--- config.mk ---
export PLATFORM = ihp-sg13g2
export DESIGN_NAME = prf_timing_gen
export DESIGN_NICKNAME = d
export VERILOG_FILES = /design/src/rtl/prf_timing_pkg.sv /design/src/rtl/prf_chan_win.sv /design/src/rtl/prf_timing_gen.sv
export SDC_FILE = /design/constraint.sdc
export NUM_CORES = 2
export LEC_CHECK = 0
export BUFFER_PORTS_ARGS = -buffer_cell sg13g2_buf_2
export CAP_MARGIN = 15
export CORE_ASPECT_RATIO = 0.7
export CORE_MARGIN = 25
export CORE_UTILIZATION = 60
export DETAILED_ROUTE_END_ITERATION = 16
export PLACE_DENSITY = 0.89
export SLEW_MARGIN = 5
export SYNTH_ARGS = -nofsm -noshare
export SYNTH_HDL_FRONTEND = slang
export SYNTH_SLANG_ARGS = --single-unit
--- constraint.sdc ---
create_clock -name clk -period 4.03 [get_ports clk]
set_input_delay 0.2015 -clock clk [delete_from_list [all_inputs] [get_ports clk]]
set_output_delay 0.2015 -clock clk [all_outputs]
set_load 0.01 [all_outputs]
--- src/rtl/prf_timing_pkg.sv ---
// Shared definitions for the PRF timing generator.
// Holds the mode encodings, the controller state encoding, the channel-count
// limit and the configuration validity rule used on every update.
package prf_timing_pkg;

    localparam int unsigned NCH_MAX = 16;

    localparam logic [1:0] MODE_CONT  = 2'b01;
    localparam logic [1:0] MODE_BURST = 2'b10;

    typedef enum logic {
        StIdle = 1'b0,
        StRun  = 1'b1
    } state_e;

    // A configuration is usable when the period is at least 2 clocks and the
    // mode is continuous, or burst with a non-zero burst length.
    function automatic logic cfg_ok(input logic [1:0] mode,
                                    input logic       period_ge2,
                                    input logic       burst_nonzero);
        return period_ge2 &&
               ((mode == MODE_CONT) || ((mode == MODE_BURST) && burst_nonzero));
    endfunction

endpackage

--- src/rtl/prf_chan_win.sv ---
// One timing channel: window compare against the period counter, registered
// pulse output and registered edge strobes.
// Ports:
//   clk, rst          clock, synchronous active-low reset
//   run               controller is in RUN
//   cnt               period counter
//   delay, width      active window start and length
//   ch_out            registered pulse (1 clock after cnt)
//   ch_rise, ch_fall  edge strobes of ch_out, 1 clock after ch_out
module prf_chan_win #(
    parameter int unsigned CW = 32
) (
    input  logic          clk,
    input  logic          rst,
    input  logic          run,
    input  logic [CW-1:0] cnt,
    input  logic [CW-1:0] delay,
    input  logic [CW-1:0] width,
    output logic          ch_out,
    output logic          ch_rise,
    output logic          ch_fall
);

    logic [CW:0] win_end;
    logic        in_win;
    logic        out_q;
    logic        prev_q;
    logic        rise_q;
    logic        fall_q;

    // The end is computed one bit wider so delay+width cannot wrap. Because
    // cnt never reaches the period, the window is implicitly clipped there.
    assign win_end = {1'b0, delay} + {1'b0, width};
    assign in_win  = run && (cnt >= delay) && ({1'b0, cnt} < win_end);

    always_ff @(posedge clk) begin
        if (!rst) begin
            out_q  <= 1'b0;
            prev_q <= 1'b0;
            rise_q <= 1'b0;
            fall_q <= 1'b0;
        end else begin
            out_q  <= in_win;
            prev_q <= out_q;
            rise_q <= out_q & ~prev_q;
            fall_q <= ~out_q & prev_q;
        end
    end

    assign ch_out  = out_q;
    assign ch_rise = rise_q;
    assign ch_fall = fall_q;

endmodule

--- src/rtl/prf_timing_gen.sv ---
// PRF timing generator: a period counter drives NCH delayed/width-limited
// channel pulses, a PRF marker and a calibration gate, in continuous or
// burst mode. Configuration is double-buffered: updates while running are
// held pending and take effect at the next period boundary.
// Ports:
//   clk, rst                   clock, synchronous active-low reset
//   update                     strobe: capture config ports
//   enable                     run request (level)
//   mode, period, burst_len    mode (01 cont, 10 burst), period, periods per burst
//   ch_delay, ch_width         per-channel window, channel k at [k*CW +: CW]
//   ct_len                     calibration gate length
//   prf, ch_out, ch_rise, ch_fall, ct   registered timing outputs
//   busy, burst_done, cfg_err  RUN status, burst-end strobe, sticky config error
module prf_timing_gen
    import prf_timing_pkg::*;
#(
    parameter int unsigned NCH = 4,
    parameter int unsigned CW  = 32
) (
    input  logic              clk,
    input  logic              rst,
    input  logic              update,
    input  logic              enable,
    input  logic [1:0]        mode,
    input  logic [CW-1:0]     period,
    input  logic [15:0]       burst_len,
    input  logic [NCH*CW-1:0] ch_delay,
    input  logic [NCH*CW-1:0] ch_width,
    input  logic [CW-1:0]     ct_len,
    output logic              prf,
    output logic [NCH-1:0]    ch_out,
    output logic [NCH-1:0]    ch_rise,
    output logic [NCH-1:0]    ch_fall,
    output logic              ct,
    output logic              busy,
    output logic              burst_done,
    output logic              cfg_err
);

    state_e            state_q, state_d;
    logic [CW-1:0]     cnt_q, cnt_d;
    logic [15:0]       burst_cnt_q, burst_cnt_d;
    logic [CW-1:0]     ct_rem_q, ct_rem_d;
    logic              done_lock_q, done_lock_d;
    logic              burst_end_q, burst_end_d;
    logic              burst_done_q, prf_q, ct_q, busy_q, cfg_err_q;

    logic              act_valid_q, pend_valid_q;
    logic [1:0]        act_mode_q, pend_mode_q;
    logic [CW-1:0]     act_period_q, pend_period_q;
    logic [15:0]       act_burst_len_q, pend_burst_len_q;
    logic [NCH*CW-1:0] act_delay_q, pend_delay_q;
    logic [NCH*CW-1:0] act_width_q, pend_width_q;
    logic [CW-1:0]     act_ct_len_q, pend_ct_len_q;

    logic              run, wrap, upd_ok, apply_pend;

    assign run    = (state_q == StRun);
    assign wrap   = (cnt_q == act_period_q - CW'(1));
    assign upd_ok = cfg_ok(mode, period >= CW'(2), burst_len != '0);

    always_comb begin
        state_d     = state_q;
        cnt_d       = cnt_q;
        burst_cnt_d = burst_cnt_q;
        ct_rem_d    = ct_rem_q;
        burst_end_d = 1'b0;
        // Lockout after a burst holds until enable is seen low.
        done_lock_d = done_lock_q & enable;
        apply_pend  = 1'b0;
        unique case (state_q)
            StIdle: begin
                if (enable && act_valid_q && !done_lock_q) begin
                    state_d     = StRun;
                    cnt_d       = '0;
                    burst_cnt_d = '0;
                    ct_rem_d    = act_ct_len_q;
                end
            end
            StRun: begin
                if (ct_rem_q != '0) begin
                    ct_rem_d = ct_rem_q - CW'(1);
                end
                if (wrap) begin
                    cnt_d      = '0;
                    apply_pend = pend_valid_q;
                    if (act_mode_q == MODE_BURST) begin
                        if (burst_cnt_q + 16'd1 >= act_burst_len_q) begin
                            state_d     = StIdle;
                            burst_end_d = 1'b1;
                            done_lock_d = enable;
                        end else begin
                            burst_cnt_d = burst_cnt_q + 16'd1;
                        end
                    end
                    // Enable is only honoured at the boundary so no pulse is cut short.
                    if (!enable) begin
                        state_d = StIdle;
                    end
                end else begin
                    cnt_d = cnt_q + CW'(1);
                end
            end
            default: state_d = StIdle;
        endcase
    end

    always_ff @(posedge clk) begin
        if (!rst) begin
            state_q      <= StIdle;
            cnt_q        <= '0;
            burst_cnt_q  <= '0;
            ct_rem_q     <= '0;
            done_lock_q  <= 1'b0;
            burst_end_q  <= 1'b0;
            burst_done_q <= 1'b0;
            prf_q        <= 1'b0;
            ct_q         <= 1'b0;
            busy_q       <= 1'b0;
        end else begin
            state_q      <= state_d;
            cnt_q        <= cnt_d;
            burst_cnt_q  <= burst_cnt_d;
            ct_rem_q     <= ct_rem_d;
            done_lock_q  <= done_lock_d;
            prf_q        <= run && (cnt_q == '0);
            ct_q         <= run && (ct_rem_q != '0);
            busy_q       <= run;
            // Two stages so the strobe lines up with busy falling.
            burst_end_q  <= burst_end_d;
            burst_done_q <= burst_end_q;
        end
    end

    always_ff @(posedge clk) begin
        if (!rst) begin
            cfg_err_q        <= 1'b0;
            act_valid_q      <= 1'b0;
            act_mode_q       <= '0;
            act_period_q     <= '0;
            act_burst_len_q  <= '0;
            act_delay_q      <= '0;
            act_width_q      <= '0;
            act_ct_len_q     <= '0;
            pend_valid_q     <= 1'b0;
            pend_mode_q      <= '0;
            pend_period_q    <= '0;
            pend_burst_len_q <= '0;
            pend_delay_q     <= '0;
            pend_width_q     <= '0;
            pend_ct_len_q    <= '0;
        end else begin
            if (apply_pend) begin
                act_valid_q     <= 1'b1;
                act_mode_q      <= pend_mode_q;
                act_period_q    <= pend_period_q;
                act_burst_len_q <= pend_burst_len_q;
                act_delay_q     <= pend_delay_q;
                act_width_q     <= pend_width_q;
                act_ct_len_q    <= pend_ct_len_q;
                pend_valid_q    <= 1'b0;
            end
            // An update on the boundary cycle lands in pending for the next one.
            if (update) begin
                if (!upd_ok) begin
                    cfg_err_q <= 1'b1;
                end else begin
                    cfg_err_q <= 1'b0;
                    if (state_q == StIdle) begin
                        act_valid_q     <= 1'b1;
                        act_mode_q      <= mode;
                        act_period_q    <= period;
                        act_burst_len_q <= burst_len;
                        act_delay_q     <= ch_delay;
                        act_width_q     <= ch_width;
                        act_ct_len_q    <= ct_len;
                    end else begin
                        pend_valid_q     <= 1'b1;
                        pend_mode_q      <= mode;
                        pend_period_q    <= period;
                        pend_burst_len_q <= burst_len;
                        pend_delay_q     <= ch_delay;
                        pend_width_q     <= ch_width;
                        pend_ct_len_q    <= ct_len;
                    end
                end
            end
        end
    end

    for (genvar k = 0; k < NCH; k++) begin : g_chan
        prf_chan_win #(
            .CW(CW)
        ) u_chan_win (
            .clk    (clk),
            .rst    (rst),
            .run    (run),
            .cnt    (cnt_q),
            .delay  (act_delay_q[k*CW +: CW]),
            .width  (act_width_q[k*CW +: CW]),
            .ch_out (ch_out[k]),
            .ch_rise(ch_rise[k]),
            .ch_fall(ch_fall[k])
        );
    end

    assign prf        = prf_q;
    assign ct         = ct_q;
    assign busy       = busy_q;
    assign burst_done = burst_done_q;
    assign cfg_err    = cfg_err_q;

endmodule

==> key figures <==
Run status
  – Outcome: finished, violations left
  – Failing checks: fanout limit

Finish
  – Nets: ~8500
  – Most frequent cells in the layout: nand2_1 (1320), a21oi_1 (926), dfrbpq_1 (782), tiehi (782), buf_1 (621)
  – Filler cell count: roughly 6600
  – Area growth, synth to finish: 19.4%
  – Most common cell after layout, fill and taps aside: nand2_1
  – Multi-input logic area: between 40000 and 50000 µm²
  – Fin cells: 8128
  – Storage cell area: 38300 µm²
  – Ratio of cells with drive above 1 in the final layout: 6.87%
  – Inserted Diodes: 0

Yosys
  – Mean post-synth cell area: 13.7 µm²
  – Synth Register Bits: 782
  – Post-Synthesis Cells: just under 7000
  – Synth unique cells: 39
  – Post-synthesis simple-gate area fraction: a little under a quarter
  – Yosys Warn Count: 1
  – XOR/XNOR share of the synthesized area: under 10%
  – Post-synth top area share: roughly 41%
  – Post-synthesis mux area share: less than 1%
  – Largest family of logic cells by synthesized area: simple AND/OR/NAND/NOR gates
  – Mapped Area: 92500 µm²
  – Compound-cell area share of the yosys netlist: 21.4%
  – Register area share after synthesis: between 40 and 50%
  – Yosys top cell by area: dfrbpq_1
  – Ranking of synthesized cells by area: dfrbpq_1 (41%), nand2_1 (10%), a21oi_1 (9.1%), a22oi_1 (5.5%), buf_1 (5.3%)

Global route
  – First-pass GRT wire length: ~370000 µm
  – Total track usage: around 16%
  – Vias in the first global route: 51800
  – Initial antenna violation count: 0
  – Grt total ovfl: 0
  – Pin count of the biggest net entering global routing: 17

Detailed routing
  – Pre-antenna DRT Iters: 5
  – Wire length per cell: approximately 30 µm
  – Vias per std cell: 6.75
  – Routed wl Metal3: roughly 110000 µm
  – DR vias: 54800
  – # DRC: 0
  – Initial DRC count: ~5000
  – Highest routed layer: Metal5
  – Post-DRT Antenna Nets: 0
  – Metal4 wire length: roughly 24000 µm
  – Metal2 Wirelength: 115000 µm
  – Post-Route WL: between 200000 and 250000 µm

STA
  – Final worst slack: approximately 150 ps
  – Final Hold Fails: 0
  – Clock skew: around 18 ps
  – Final Max Tran Viols: 0
  – Fmax: around 260 MHz
  – Final min period: a little under 4000 ps
  – Setup violators final: 0
  – Final Cycle Share: 96.2%
  – Min Hold Slack: about 66 ps
  – Rel. slew slack: between 80% and 90%
  – Max-fanout violation count: 1
  – Slew @ Worst Pin: 495 ps

Floorplan
  – Chip Height: ~380 µm
  – # Taps: 0
  – Die Wd: 519 µm
  – Row count: 86
  – Full die area: around 200000 µm²
  – Ports: 359
  – Core ar.: 152000 µm²
  – Initial core utilization: between 60 and 70%

CTS
  – CTS tree: built
  – H-tree depth: 4
  – CTS buffer count: approximately 120
  – CTS max path bufs: 3
  – Worst skew pair latency: ~370 ps
  – Clock transition at the registers of the reported paths: 30 ps
  – Clock root cell: buf_16
  – CTS sink cnt: 782

Power
  – LEAKAGE: roughly 3400 nW
  – Pwr dens: ~190 nW/µm²
  – Worst vdd ir: between 10 and 15 mV

Placement
  – Routability cong.: ~0.54
  – Dpl hpwl: approximately 180000 µm
  – Placed cells: 7639
  – Place WS: between 200 and 250 ps
  – IO Port Bufs: 358

Critical path
  – Slowest stage delay, CP: about 230 ps
  – Critical Path RT: around 4300 ps
  – Crit start category: flop
  – Slack of the worst reg-to-reg path: about 150 ps
  – Cell type group with the largest total delay on the critical path: simple AND/OR/NAND/NOR gates
  – CP max-delay cell: a22oi_1
  – CP Capture Type: flop
  – Max FO, Critical Path: 8
  – Worst setup path class: reg -> reg
  – Worst path bufs/invs: 6
  – Critical Path AT: around 4100 ps

Run
  – # Max-Cap Violations: 0

Hold path
  – Hold Path Class: in -> reg
final timing paths:
path	startpoint	end	cells past startpoint
worst max-delay path	burst_cnt_q[1]	burst_cnt_q[2]	26
worst min-delay path	period[20]	pend_period_q[20]	3
worst max register to register	burst_cnt_q[1]	burst_cnt_q[2]	26
worst min register to register	g_chan[2].u_chan_win.prev_q	g_chan[2].u_chan_win.ch_rise	1
cells in the mapped netlist, drive strengths merged:
| library cell | number |
|---|---|
| a21oi | 930 |
| nand3 | 154 |
| nor4 | 78 |
| dfrbpq | 782 |
| a221oi | 103 |
| nor3 | 156 |
| and4 | 18 |
| a22oi | 473 |
| nor2 | 378 |
| nand3b | 34 |
| and2 | 89 |
| nand2b | 100 |
| or4 | 21 |
| mux2 | 34 |
| buf | 872 |
| and3 | 31 |
| tiehi | 1 |
| o21ai | 391 |
| xnor2 | 167 |
| nand2 | 1321 |
| or2 | 67 |
| xor2 | 103 |
| a21o | 94 |
| inv | 196 |
| nand4 | 86 |
| nor2b | 52 |
| or3 | 24 |
final cells by class:
| cell class | instances | share of cell area [%] |
|---|---|---|
| tie cells | 782 | 5.14 |
| clock inverters | 1 | 0.00657 |
| inverters | 196 | 0.969 |
| repair buffers | 1334 | 12.2 |
| clock buffers | 129 | 5.30 |
| multi-input cells | 4904 | 41.7 |
| flip-flops and latches | 782 | 34.7 |
state kept, by name, summed over array words and instances (netlist names), 2 cells and up:
register,count
act_delay_q,128
act_width_q,128
pend_delay_q,128
pend_width_q,128
act_ct_len_q,32
act_period_q,32
cnt_q,32
ct_rem_q,32
pend_ct_len_q,32
pend_period_q,32
act_burst_len_q,16
burst_cnt_q,16
pend_burst_len_q,16
g_chan.u_chan_win.ch_fall,4
g_chan.u_chan_win.ch_out,4
g_chan.u_chan_win.ch_rise,4
g_chan.u_chan_win.prev_q,4
act_mode_q,2
pend_mode_q,2
power by group:
group,internal (mW),switching [mW],total [mW]
Clock,4.64,2.53,7.17
Combinational,0.903,1.32,2.22
Sequential,10.9,0.216,11.1
worst reg2reg max path, stage delays in order, from the launching register on:
cell and delay, ps:
dfrbpq_1 210, buf_1 140, nand2_1 120, nor4_2 160, or2_1 110, a21oi_1 80
o21ai_1 110, nand3_1 90, a22oi_1 230, nand3_1 230, a22oi_1 130, a21o_1 160
nand4_1 130, a22oi_1 190, buf_1 130, o21ai_1 70, nand2_1 50, nand4_1 120
buf_4 120, nor3_1 150, nor4_1 130, a221oi_1 210, buf_2 170, buf_2 150
buf_1 150, nand4_1 140, o21ai_1 60
cell families (layout without fill, tap and decap cells):
kind of cell / Yosys count / count (layout)
AND/OR/NAND/NOR: 2609 / 2609
AO/OA/AOI/OAI: 1991 / 1991
buffers and inverters: 1068 / 1660
flip-flops: 782 / 782
XOR/XNOR: 270 / 270
multiplexers: 34 / 34
other: 1 / 782
repair_timing:
item | CTS | global route
gates resized for setup | 0 | 4
endpoints found under the setup margin | 0 | 101
hold buffers | 319 | 12
setup buffers | 0 | 28
hold endpoints to repair | 355 | 12
per-stage QoR:
stage | TNS, ps | utilization, % | power (mW) | area [µm²]
2_1_floorplan | 0 | - | 12.5 | 98200
3_3_place_gp | 0 | 65.0 | 12.9 | 98900
3_5_place_dp | 0 | 65.0 | 13.0 | 98900
4_1_cts | 0 | 72.2 | 20.2 | 110000
5_1_grt | -383 | 72.5 | 20.9 | 110000
6_report | 0 | 72.5 | 20.5 | 110000
metal layers:
layer | vias to the layer above | global-route usage (%)
Metal1 | 25600 | -
Metal2 | 25400 | 37.5
Metal3 | 3689 | 24.7
Metal4 | 121 | 1.65
Metal5 | - | 0.0546
No activity file was read; power rests on OpenSTA's default activity.
